===== src/rtl/memory_arbiter_if.sv =====
// Bundle of the two core-side requester ports and the backing-memory port
// of the memory arbiter.
interface memory_arbiter_if #(
    parameter int unsigned AW = 32,
    parameter int unsigned DW = 32
);
    logic          ins_req;
    logic [AW-1:0] ins_addr;
    logic [DW-1:0] ins_dout;
    logic          ins_busy;

    logic          data_req;
    logic          data_write;
    logic [AW-1:0] data_addr;
    logic [DW-1:0] data_din;
    logic [DW-1:0] data_dout;
    logic          data_busy;

    logic          mem_en;
    logic          mem_we;
    logic [AW-1:0] mem_addr;
    logic [DW-1:0] mem_din;
    logic [DW-1:0] mem_dout;

    // Arbiter side
    modport slave (
        input  ins_req, ins_addr, data_req, data_write, data_addr, data_din, mem_dout,
        output ins_dout, ins_busy, data_dout, data_busy, mem_en, mem_we, mem_addr, mem_din
    );

    // Requester / memory-model side
    modport master (
        output ins_req, ins_addr, data_req, data_write, data_addr, data_din, mem_dout,
        input  ins_dout, ins_busy, data_dout, data_busy, mem_en, mem_we, mem_addr, mem_din
    );
endinterface


===== src/rtl/memory_arbiter.sv =====
// Round-robin arbiter sharing one fixed-latency single-ported memory between the
// instruction-fetch and data load/store requesters, with per-requester stall.
module memory_arbiter #(
    parameter int unsigned LATENCY = 2,
    parameter int unsigned AW      = 32,
    parameter int unsigned DW      = 32
) (
    input logic             clk,
    input logic             reset,
    memory_arbiter_if.slave bus
);
    localparam int unsigned CntW = $clog2(LATENCY + 1);

    typedef enum logic {StIdle, StAccess} state_e;
    typedef enum logic {GrantIns, GrantData} grant_e;

    state_e          state_q, state_d;
    grant_e          grant_q, grant_d;
    grant_e          last_grant_q, last_grant_d;
    logic [CntW-1:0] cnt_q, cnt_d;
    logic [AW-1:0]   addr_q, addr_d;
    logic [DW-1:0]   din_q, din_d;
    logic            write_q, write_d;

    logic complete;
    logic ins_done;
    logic data_done;

    always_ff @(posedge clk or posedge reset) begin
        if (reset) begin
            state_q      <= StIdle;
            grant_q      <= GrantIns;
            last_grant_q <= GrantData;
            cnt_q        <= '0;
            addr_q       <= '0;
            din_q        <= '0;
            write_q      <= 1'b0;
        end else begin
            state_q      <= state_d;
            grant_q      <= grant_d;
            last_grant_q <= last_grant_d;
            cnt_q        <= cnt_d;
            addr_q       <= addr_d;
            din_q        <= din_d;
            write_q      <= write_d;
        end
    end

    always_comb begin
        state_d      = state_q;
        grant_d      = grant_q;
        last_grant_d = last_grant_q;
        cnt_d        = cnt_q;
        addr_d       = addr_q;
        din_d        = din_q;
        write_d      = write_q;
        unique case (state_q)
            StIdle: begin
                if (bus.ins_req || bus.data_req) begin
                    // A tie goes to whoever was not served last
                    if (bus.ins_req && bus.data_req) begin
                        grant_d = (last_grant_q == GrantIns) ? GrantData : GrantIns;
                    end else if (bus.ins_req) begin
                        grant_d = GrantIns;
                    end else begin
                        grant_d = GrantData;
                    end
                    addr_d  = (grant_d == GrantIns) ? bus.ins_addr : bus.data_addr;
                    din_d   = bus.data_din;
                    write_d = (grant_d == GrantData) && bus.data_write;
                    cnt_d   = CntW'(LATENCY - 1);
                    state_d = StAccess;
                end
            end
            StAccess: begin
                if (complete) begin
                    last_grant_d = grant_q;
                    state_d      = StIdle;
                end else begin
                    cnt_d = cnt_q - 1'b1;
                end
            end
        endcase
    end

    assign complete  = (state_q == StAccess) && (cnt_q == '0);
    assign ins_done  = complete && (grant_q == GrantIns);
    assign data_done = complete && (grant_q == GrantData);

    // Write strobe only in the last access cycle: exactly one per store
    assign bus.mem_en   = (state_q == StAccess);
    assign bus.mem_we   = complete && write_q;
    assign bus.mem_addr = addr_q;
    assign bus.mem_din  = din_q;

    assign bus.ins_busy  = bus.ins_req && !ins_done;
    assign bus.ins_dout  = ins_done ? bus.mem_dout : '0;
    assign bus.data_busy = bus.data_req && !data_done;
    assign bus.data_dout = data_done ? bus.mem_dout : '0;
endmodule


===== src/flat_wrapper.sv =====
// flat-port wrapper written by rule: the top's interface ports become plain ports
module memory_arbiter_flat 
#(
    parameter int unsigned LATENCY = 2,
    parameter int unsigned AW      = 32,
    parameter int unsigned DW      = 32
)
  (clk, reset, bus_ins_req, bus_ins_addr, bus_data_req, bus_data_write, bus_data_addr, bus_data_din, bus_mem_dout, bus_ins_dout, bus_ins_busy, bus_data_dout, bus_data_busy, bus_mem_en, bus_mem_we, bus_mem_addr, bus_mem_din);
  memory_arbiter_if #(.AW(AW), .DW(DW)) bus_i ();
  input logic clk;
  input logic reset;
  input wire logic [$bits(bus_i.ins_req)-1:0] bus_ins_req;
  input wire logic [$bits(bus_i.ins_addr)-1:0] bus_ins_addr;
  input wire logic [$bits(bus_i.data_req)-1:0] bus_data_req;
  input wire logic [$bits(bus_i.data_write)-1:0] bus_data_write;
  input wire logic [$bits(bus_i.data_addr)-1:0] bus_data_addr;
  input wire logic [$bits(bus_i.data_din)-1:0] bus_data_din;
  input wire logic [$bits(bus_i.mem_dout)-1:0] bus_mem_dout;
  output wire logic [$bits(bus_i.ins_dout)-1:0] bus_ins_dout;
  output wire logic [$bits(bus_i.ins_busy)-1:0] bus_ins_busy;
  output wire logic [$bits(bus_i.data_dout)-1:0] bus_data_dout;
  output wire logic [$bits(bus_i.data_busy)-1:0] bus_data_busy;
  output wire logic [$bits(bus_i.mem_en)-1:0] bus_mem_en;
  output wire logic [$bits(bus_i.mem_we)-1:0] bus_mem_we;
  output wire logic [$bits(bus_i.mem_addr)-1:0] bus_mem_addr;
  output wire logic [$bits(bus_i.mem_din)-1:0] bus_mem_din;
  assign bus_i.ins_req = bus_ins_req;
  assign bus_i.ins_addr = bus_ins_addr;
  assign bus_i.data_req = bus_data_req;
  assign bus_i.data_write = bus_data_write;
  assign bus_i.data_addr = bus_data_addr;
  assign bus_i.data_din = bus_data_din;
  assign bus_i.mem_dout = bus_mem_dout;
  assign bus_ins_dout = bus_i.ins_dout;
  assign bus_ins_busy = bus_i.ins_busy;
  assign bus_data_dout = bus_i.data_dout;
  assign bus_data_busy = bus_i.data_busy;
  assign bus_mem_en = bus_i.mem_en;
  assign bus_mem_we = bus_i.mem_we;
  assign bus_mem_addr = bus_i.mem_addr;
  assign bus_mem_din = bus_i.mem_din;
  memory_arbiter #(.LATENCY(LATENCY), .AW(AW), .DW(DW)) u_core (.clk(clk), .reset(reset), .bus(bus_i));
endmodule

===== config.mk =====
export PLATFORM = asap7
export DESIGN_NAME = memory_arbiter_flat
export DESIGN_NICKNAME = d
export VERILOG_FILES = /design/src/rtl/memory_arbiter_if.sv /design/src/rtl/memory_arbiter.sv /design/src/flat_wrapper.sv
export SDC_FILE = /design/constraint.sdc
export NUM_CORES = 1
export LEC_CHECK = 0
export BUFFER_PORTS_ARGS = -buffer_cell BUFx2_ASAP7_75t_R
export CAP_MARGIN = 20
export CORE_AREA = 1.5 1.5 15.1 15.3
export CORNER = WC
export DETAILED_ROUTE_END_ITERATION = 8
export DIE_AREA = 0 0 16.6 16.8
export GPL_ROUTABILITY_DRIVEN = 0
export PLACE_DENSITY = 0.72
export SLEW_MARGIN = 5
export SYNTH_ARGS = -nofsm -noshare
export SYNTH_HDL_FRONTEND = slang
export SYNTH_SLANG_ARGS = --single-unit
export TNS_END_PERCENT = 1

===== constraint.sdc =====
# times in ps, capacitances in fF
create_clock -name clk -period 470 [get_ports clk]
set_input_delay 23.5 -clock clk [delete_from_list [all_inputs] [get_ports clk]]
set_output_delay 23.5 -clock clk [all_outputs]
set_load 2 [all_outputs]

==> results by group, run 1 <==
Route
  – Via count: ~6000
  – 1st-pass router iterations: 4
  – M2 wire length: between 700 and 800 um
  – Initial DRC Count: 94
  – Drt wl/cell: between 1.5 and 2 um
  – Routed vias/inst: slightly below 6
  – Routed Antenna Nets: 0
  – Routed length on M4: between 300 and 400 um
  – DRC Markers: 0
  – Final Routed Wirelength: 2010 um
  – Detail Route M3 WL: between 800 and 900 um

Yosys
  – Mapped Cells: between 400 and 500
  – Cell with the most instances after synthesis: INVx1
  – Top cells by count, synth: 101 x INVx1, 70 x DFFASRHQNx1, 67 x OA21x2
  – Post-synth top area share: 0.422
  – Post-synthesis cell type with the largest combined area: DFFASRHQNx1
  – Syn. warnings: 1
  – Synth top area cells: DFFASRHQNx1 42%, OA21x2 11%, AND2x2 9.2%
  – Post-synth top flop: DFFASRHQNx1
  – Mapped cell area: around 63 um^2
  – Syn avg cell area: approximately 0.13 um^2
  – FFs w/ async S/R, synth: 1.00
  – Netlist cell types: 22
  – Sequential share of the synthesized area: 0.422
  – Yosys reg bits: 70

Power and ir drop
  – Leak: between 1000 and 1500 nW
  – Worst vdd ir: between 0.002 and 0.0025 V
  – Power density cells: approximately 9800 mW/mm^2

STA
  – RSZ-0062 raised after global routing: false
  – Max Clk Rate: roughly 2200 MHz
  – Tmin final: 445 ps
  – Max Slew Vio Count: 0
  – Worst-Margin Slew: 206 ps
  – Period utilization: 0.947
  – Setup_tns: 0 ps
  – Final setup vio count: 0
  – Skew final: 5.22 ps
  – Final hold vios: 0
  – Rel. slew slack: 0.355

Outcome
  – Status: finished, final reports clean

Worst hold path
  – Hold Path Class: primary input to register
  – Hold Crit Depth: 4

Critical path
  – R2R depth: 6
  – CP arrival: ~420 ps
  – Crit end category: output pin
  – Critical Path RT: between 400 and 500 ps
  – WS Path Type: register to output pin
  – Crit-path max FO: 16
  – CP startpoint kind: register

Global routing
  – Vias in the first global route: a little over 6000
  – First-pass GRT wire length: between 3000 and 4000 um
  – GRT Overall Usage: 0.0869
  – Grt total ovfl: 0
  – Largest net degree at the start of global routing: 61

Clock tree
  – Root Driver: BUFx4
  – Reg clk slew, reported paths: approximately 35 ps
  – # H-tree levels: 3
  – Worst-case clock buffer depth: 2
  – Cts bufs inserted: 9
  – Clock sinks: 70
  – TritonCTS clock tree: done
  – Clock latency on the worst-skew pair: 91 ps

Run
  – Max_cap viols: 0

Place
  – Port bufs: about 260
  – Cells after DPL: ~900
  – DPL Wire Length: ~1500 um

Floorplan
  – Num ports: approximately 270
  – Chip height: roughly 17 um
  – FP Rows: 50
  – Die Wd: around 17 um
  – Die ar.: 279 um^2
  – Core area: 183 um^2
  – Starting Density: 0.344

Cells and area
  – Area Growth Syn to Fin: 52.6%
  – Antenna Cells: 0
  – Nets: 1067
  – Share of cells above drive strength 1: 0.626
  – Final cell count without fillers: ~1000
## metal layers
metal | GRT usage | up-vias
M3 | 0.158 | 482
M4 | 0.0561 | 122
M7 | 0 | -
M5 | 0.0385 | 2
M6 | 0 | 0
M1 | - | 2334
M2 | 0.176 | 3062
## critical path, cell delays in order (launching register included)
cell and delay, ps:
DFFASRHQNx1 117, INVx1 38, AND4x2 94, AND2x2 48, BUFx2 32
## what timing repair did
action,4_1_cts,5_1_grt
hold endpoints to repair,106,0
gates cloned,2,0
resized for setup,2,0
pin swaps,17,0
setup buffers,0,5
hold buffers,122,0
setup endpoints to repair,64,64
## path summary, 6_finish.rpt
check / to / slack (ps) / from
max: bus_data_dout[21] / 25 / u_core.grant_q$_DFFE_PP0P_
min: u_core.bus.mem_din[17]$_DFFE_PP0P_ / 10 / bus_data_din[17]
max reg2reg: u_core.bus.mem_addr[28]$_DFFE_PP0P_ / 31 / u_core.bus.mem_en$_DFF_PP0_
min reg2reg: u_core.write_q$_DFFE_PP0P_ / 86 / u_core.write_q$_DFFE_PP0P_
max in group asynchronous: u_core.bus.mem_addr[30]$_DFFE_PP0P_ / 298 / reset
min in group asynchronous: u_core.bus.mem_din[25]$_DFFE_PP0P_ / 31 / reset
## cell type report
type	instances	area (um^2)
fill	1012	87.0
timing repair buffer	400	29.4
multi-input combinational	281	27.7
sequential	70	26.5
inverter	102	4.53
tie	70	3.06
tap	100	2.92
clock buffer	12	1.47
clock inverter	4	0.335
## kinds of logic after synthesis
kind of cell / after synthesis / share of synthesized area
buffers and inverters: 137 / 0.140
AO/OA/AOI/OAI: 138 / 0.240
other: 1 / 0.000695
flip-flops: 70 / 0.422
AND/OR/NAND/NOR: 141 / 0.197
## where the power goes
part	switching (mW)	internal, mW
Sequential	0.0393	0.247
Combinational	0.272	0.284
Clock	0.0502	0.0483
Total	0.362	0.579
## registers in the layout (all words and copies together) (netlist names)
signal / cells
u_core.last_grant_q: 1
u_core.bus.mem_en: 1
u_core.bus.mem_addr: 32
u_core.grant_q: 1
u_core.bus.mem_din: 32
u_core.cnt_q: 2
u_core.write_q: 1
## cell usage in the layout, fill, tap and decap left out, types with 2 or more instances in the layout
cell	netlist	routed
TIEHIx1	1	70
OA21x2	67	67
BUFx4	0	9
OR2x2	33	33
INVx4	1	2
INVx1	101	100
OR3x1	2	2
NOR2x1	2	2
NAND2x1	35	35
BUFx6f	7	2
AND4x2	2	4
AOI21x1	3	3
BUFx3	6	6
AO21x1	34	34
BUFx8	0	2
AOI22x1	32	32
INVx3	0	3
DFFASRHQNx1	70	70
AND2x2	66	66
BUFx2	15	391
## through the flow
step	utilization	power (mW)	setup slack (ps)	instance area [um^2]	hold slack, ps
after detailed placement	0.463	0.789	65.8	84.7	58.7
after global routing	0.525	0.982	0.734	96.0	0.523
after CTS	0.523	0.940	-0.0238	95.6	4.50
after global placement	0.463	0.787	67.2	84.7	57.3
final	0.525	0.942	24.8	96.0	10.4
after floorplan	-	0.662	18.3	65.9	28.0
Power figures use the tool's default switching activity.
==> inputs of run 2 (changes only) <==
--- a/config.mk
+++ b/config.mk
@@ -12,6 +12,7 @@
 export DETAILED_ROUTE_END_ITERATION = 8
 export DIE_AREA = 0 0 16.6 16.8
 export GPL_ROUTABILITY_DRIVEN = 0
+export MAX_ROUTING_LAYER = M5
 export PLACE_DENSITY = 0.72
 export SLEW_MARGIN = 5
 export SYNTH_ARGS = -nofsm -noshare
==> constraint.sdc (replaced) <==
# times in ps, capacitances in fF
create_clock -name clk -period 447 [get_ports clk]
set_input_delay 22.35 -clock clk [delete_from_list [all_inputs] [get_ports clk]]
set_output_delay 22.35 -clock clk [all_outputs]
set_load 2 [all_outputs]
==> results by group, run 2 (synthesized netlist as in run 1, its figures left out) <==
STA
  – Max Slew Vio Count: 0
  – Period utilization: 0.975
  – Final hold vios: 0
  – RSZ-0062 raised after global routing: true
  – Rel. slew slack: 0.400
  – Worst-Margin Slew: 192 ps
  – Skew final: roughly 6.3 ps
  – Tmin final: 436 ps
  – Max Clk Rate: 2290 MHz
  – Min Hold Slack: between 8 and 9 ps
  – Setup ws final: 11.2 ps
  – Final setup vio count: 0

Floorplan
  – Chip height: roughly 17 um
  – Die ar.: 279 um^2
  – Die Wd: ~17 um
  – Starting Density: 0.344
  – FP Rows: 50
  – Num ports: 265
  – Core area: ~180 um^2

Clock tree
  – # H-tree levels: 3
  – Root Driver: BUFx4
  – Reg clk slew, reported paths: 37 ps
  – Worst-case clock buffer depth: 2
  – TritonCTS clock tree: done
  – Clock latency on the worst-skew pair: roughly 90 ps
  – Cts bufs inserted: 9
  – Clock sinks: 70

Power and ir drop
  – P_int: slightly above 600 uW
  – Comb pwr share: 0.597
  – Sequential Power Share: 0.304
  – Switch share: 0.386
  – Clock power frac: 0.099
  – Worst vdd ir: between 0.003 and 0.004 V
  – Leak: 1110 nW
  – Sw power: 384 uW
  – Power density cells: just over 10000 mW/mm^2

Cells and area
  – Share of cells above drive strength 1: 0.628
  – Nets: 1068
  – Final cell count without fillers: approximately 1000
  – Area Growth Syn to Fin: 54.2%
  – Commonest non-fill, non-tap cell in the layout: BUFx2
  – Antenna Cells: 0
  – Most frequent cells in the layout: 360 x BUFx2, 99 x INVx1, 70 x DFFASRHQNx1, 70 x TIEHIx1, 67 x OA21x2

Global routing
  – GRT Overall Usage: 0.112
  – First-pass GRT wire length: between 3000 and 4000 um
  – Largest net degree at the start of global routing: between 50 and 60
  – Vias in the first global route: 6000
  – Grt total ovfl: 0

Critical path
  – Crit-path max FO: 16
  – WS Path Type: register to output pin
  – Critical Path RT: 425 ps
  – R2R depth: 5
  – Slowest-stage cell, CP: DFFASRHQNx1
  – Worst-path cell chain: INVx4 -> AND4x2 -> AND2x2 -> BUFx2
  – CP arrival: approximately 410 ps
  – CP startpoint kind: register
  – Crit end category: output pin
  – CP peak stage delay: about 120 ps

Route
  – Final Routed Wirelength: ~2000 um
  – Routed Antenna Nets: 0
  – Via count: 6005
  – Initial DRC Count: just over 100
  – Drt wl/cell: 1.92 um
  – 1st-pass router iterations: 4
  – Routed vias/inst: just under 6
  – DRC Markers: 0

Place
  – Port bufs: 264
  – Cells after DPL: around 900
  – DPL Wire Length: about 1400 um
  – DP Worst Slack: approximately 46 ps

Run
  – Max_cap viols: 0

Worst hold path
  – Hold Crit Depth: 4
  – Hold Path Class: primary input to register

Outcome
  – Status: finished, final reports clean
[run 2: cell count changes in the layout (fill, tap and decap cells not counted), sizes merged]
cell and delta:
BUF -1, INV +2
[run 2: routing by layer]
layer	wire, um	global-route usage
M2	730	0.186
M3	849	0.153
M4	279	0.0474
M5	142	0.0381
M6	0	-
M7	0	-
[run 2: area by class of cell]
class	instances	area, um^2
Clock buffer	10	1.12
Timing Repair Buffer	401	30.6
Inverter	102	4.55
Multi-Input combinational cell	281	27.7
Tie cell	70	3.06
Sequential cell	70	26.5
Clock inverter	6	0.539
Tap cell	100	2.92
Fill cell	963	86.0
[run 2: worst paths after layout]
path                                                  start                                  to  slack [ps]
worst max-delay path            u_core.bus.mem_en$_DFF_PP0_                     bus_ins_dout[8]          11
worst min-delay path                       bus_data_din[16]  u_core.bus.mem_din[16]$_DFFE_PP0P_           8
worst max register to register  u_core.bus.mem_en$_DFF_PP0_   u_core.bus.mem_din[4]$_DFFE_PP0P_          11
worst min register to register   u_core.write_q$_DFFE_PP0P_          u_core.write_q$_DFFE_PP0P_          85
max in group asynchronous                             reset   u_core.bus.mem_din[8]$_DFFE_PP0P_         290
min in group asynchronous                             reset  u_core.bus.mem_din[22]$_DFFE_PP0P_          19
[run 2: critical path: cells and delay by family, from the launching register on]
kind,cells,cell delay (ps)
buffers and inverters,2,58
flip-flops,1,124
AND/OR/NAND/NOR,2,139
[run 2: stage by stage]
step	setup TNS [ps]	instance area, um^2	utilization	power [mW]
floorplan	0	65.9	-	0.696
global placement	0	84.8	0.463	0.827
detailed placement	0	84.8	0.463	0.830
CTS	-4.23	95.9	0.524	0.985
global route	-21.8	97.0	0.530	1.04
finish	0	97.0	0.530	0.993
[run 2: power groups by stage]
stage	clock (mW)	sequential [mW]	combinational [mW]
global placement	0	0.305	0.521
CTS	0.101	0.302	0.583
detailed placement	0	0.307	0.523
finish	0.0986	0.302	0.593
global route	0.105	0.306	0.626
floorplan	0	0.299	0.397
[run 2: repair_timing]
item / CTS / global route
resized for setup: 12 / 34
hold endpoints to repair: 101 / 1
hold buffers: 124 / 1
endpoints found under the setup margin: 64 / 64
pin swaps: 26 / 35
setup buffers: 1 / 2
cloned: 2 / 0
==> inputs of run 3 (changes only) <==
==> constraint.sdc (replaced) <==
# times in ps, capacitances in fF
create_clock -name clk -period 530 [get_ports clk]
set_input_delay 26.5 -clock clk [delete_from_list [all_inputs] [get_ports clk]]
set_output_delay 26.5 -clock clk [all_outputs]
set_load 2 [all_outputs]
==> results by group, run 3 (synthesized netlist as in run 1, its figures left out) <==
Clock tree
  – TritonCTS clock tree: done
  – Clock sinks: 70
  – Cts bufs inserted: 9
  – # H-tree levels: 3
  – Post-cts gate resize count: 0
  – Post-CTS Setup Inserts: 0
  – Clock latency on the worst-skew pair: about 90 ps
  – Reg clk slew, reported paths: between 30 and 40 ps
  – Worst-case clock buffer depth: 2
  – Root Driver: BUFx4

STA
  – Rel. slew slack: 0.339
  – Final setup vio count: 0
  – Max Clk Rate: roughly 2000 MHz
  – Period utilization: 0.961
  – Final hold vios: 0
  – Setup_tns: 0 ps
  – Worst-Margin Slew: 212 ps
  – Max Slew Vio Count: 0
  – Tmin final: 510 ps
  – Skew final: around 5.3 ps
  – RSZ-0062 raised after global routing: false
  – Min Hold Slack: roughly 9.7 ps

Floorplan
  – Num ports: 265
  – Chip height: roughly 17 um
  – Core area: about 180 um^2
  – FP Rows: 50
  – Die ar.: 279 um^2
  – Starting Density: 0.344
  – Die Wd: roughly 17 um

Global routing
  – GRT Overall Usage: 0.108
  – Largest net degree at the start of global routing: just over 60
  – Grt total ovfl: 0
  – First-pass GRT wire length: 2950 um
  – Vias in the first global route: between 5000 and 6000

Route
  – Initial DRC Count: between 90 and 100
  – 1st-pass router iterations: 3
  – Drt wl/cell: 1.89 um
  – Final Routed Wirelength: 1940 um
  – DRC Markers: 0
  – Routed Antenna Nets: 0
  – Routed length on M4: between 200 and 300 um
  – Routed vias/inst: slightly below 6
  – Via count: roughly 6000
  – Detail Route M3 WL: ~820 um
  – M2 wire length: 701 um

Power and ir drop
  – Sequential Power Share: 0.309
  – Clock power frac: 0.108
  – Power density cells: just under 9000 mW/mm^2
  – P_int: about 510 uW
  – Comb pwr share: 0.584
  – Leak: ~1000 nW
  – Sw power: around 320 uW
  – Tot Pwr: 827 uW
  – Switch share: 0.387
  – Worst vdd ir: around 0.0025 V

Critical path
  – CP startpoint kind: register
  – CP peak stage delay: between 100 and 150 ps
  – Slowest-stage cell, CP: DFFASRHQNx1
  – Crit-path max FO: 32
  – Worst-path cell chain: INVx4 -> AND4x2 -> AND2x2 -> BUFx2
  – CP bufs+invs: 2
  – Crit end category: output pin
  – WS Path Type: register to output pin
  – Critical Path RT: around 500 ps
  – Top delay family on crit path: simple AND/OR/NAND/NOR gates
  – CP arrival: around 480 ps

Cells and area
  – Antenna Cells: 0
  – Commonest non-fill, non-tap cell in the layout: BUFx2
  – Most frequent cells in the layout: 385 x BUFx2, 100 x INVx1, 70 x DFFASRHQNx1, 70 x TIEHIx1, 67 x OA21x2
  – Area of the multi-input gates: 27.6 um^2
  – Nets: 1056
  – Share of cells above drive strength 1: 0.621
  – # fillers: 976
  – Seq. cell area: 26.5 um^2
  – Finished Core Util: 0.520
  – Area Growth Syn to Fin: 51.2%

Place
  – Port bufs: roughly 260
  – DPL Wire Length: roughly 1400 um

Run
  – Max_cap viols: 0

Worst hold path
  – Hold Path Class: primary input to register

Outcome
  – Status: finished, final reports clean
## run 3: cell type report
| type | instances | area share |
|---|---|---|
| Tap cell | 100 | 0.0307 |
| Sequential cell | 70 | 0.279 |
| Timing Repair Buffer | 390 | 0.301 |
| Clock inverter | 5 | 0.00506 |
| Clock buffer | 11 | 0.0140 |
| Tie cell | 70 | 0.0322 |
| Inverter | 102 | 0.0477 |
| Multi-Input combinational cell | 280 | 0.290 |
## run 3: routing by layer
metal  up-vias  part of all wire  track usage
M1        2309                 -            -
M2        3056              0.36        0.172
M3         468              0.43        0.150
M4         142              0.15       0.0505
M5           0             0.066       0.0359
M6           0                 0            -
M7           -                 0            -
## run 3: stage by stage
| stage | area, um^2 | worst slack [ps] | instances |
|---|---|---|---|
| after floorplan | 65.9 | 75.3 | 556 |
| after global placement | 84.6 | 129 | 893 |
| after detailed placement | 84.6 | 123 | 893 |
| after CTS | 95.0 | 12.5 | 1027 |
| after global routing | 95.1 | 0.298 | 1028 |
| final | 95.1 | 20.5 | 1028 |
## run 3: tightest hold or removal path: stages
cell and delay (ps):
BUFx2 23, BUFx2 26, OR2x2 33, OA21x2 24
## run 3: repair_timing
item / in CTS / in global routing
setup endpoints to repair: 0 / 32
hold buffers: 118 / 0
hold endpoints to repair: 97 / 0
## run 3: power by group through the flow
stage | clock (mW) | sequential [mW] | combinational [mW]
after floorplan | 0 | 0.252 | 0.335
after global placement | 0 | 0.258 | 0.439
after detailed placement | 0 | 0.259 | 0.440
after CTS | 0.0906 | 0.255 | 0.484
after global routing | 0.0952 | 0.259 | 0.509
final | 0.0890 | 0.255 | 0.483
## run 3: path summary, 6_finish.rpt
check | slack [ps] | endpoint | cells after the start | startpoint
max | 20 | bus_data_dout[21] | 4 | u_core.bus.mem_en$_DFF_PP0_
min in group asynchronous | 10 | u_core.bus.mem_din[19]$_DFFE_PP0P_ | 4 | reset
min | 10 | u_core.bus.mem_din[14]$_DFFE_PP0P_ | 4 | bus_data_din[14]
min reg2reg | 85 | u_core.write_q$_DFFE_PP0P_ | 1 | u_core.write_q$_DFFE_PP0P_
max in group asynchronous | 359 | u_core.bus.mem_addr[9]$_DFFE_PP0P_ | 5 | reset
max reg2reg | 91 | u_core.bus.mem_addr[13]$_DFFE_PP0P_ | 5 | u_core.bus.mem_en$_DFF_PP0_
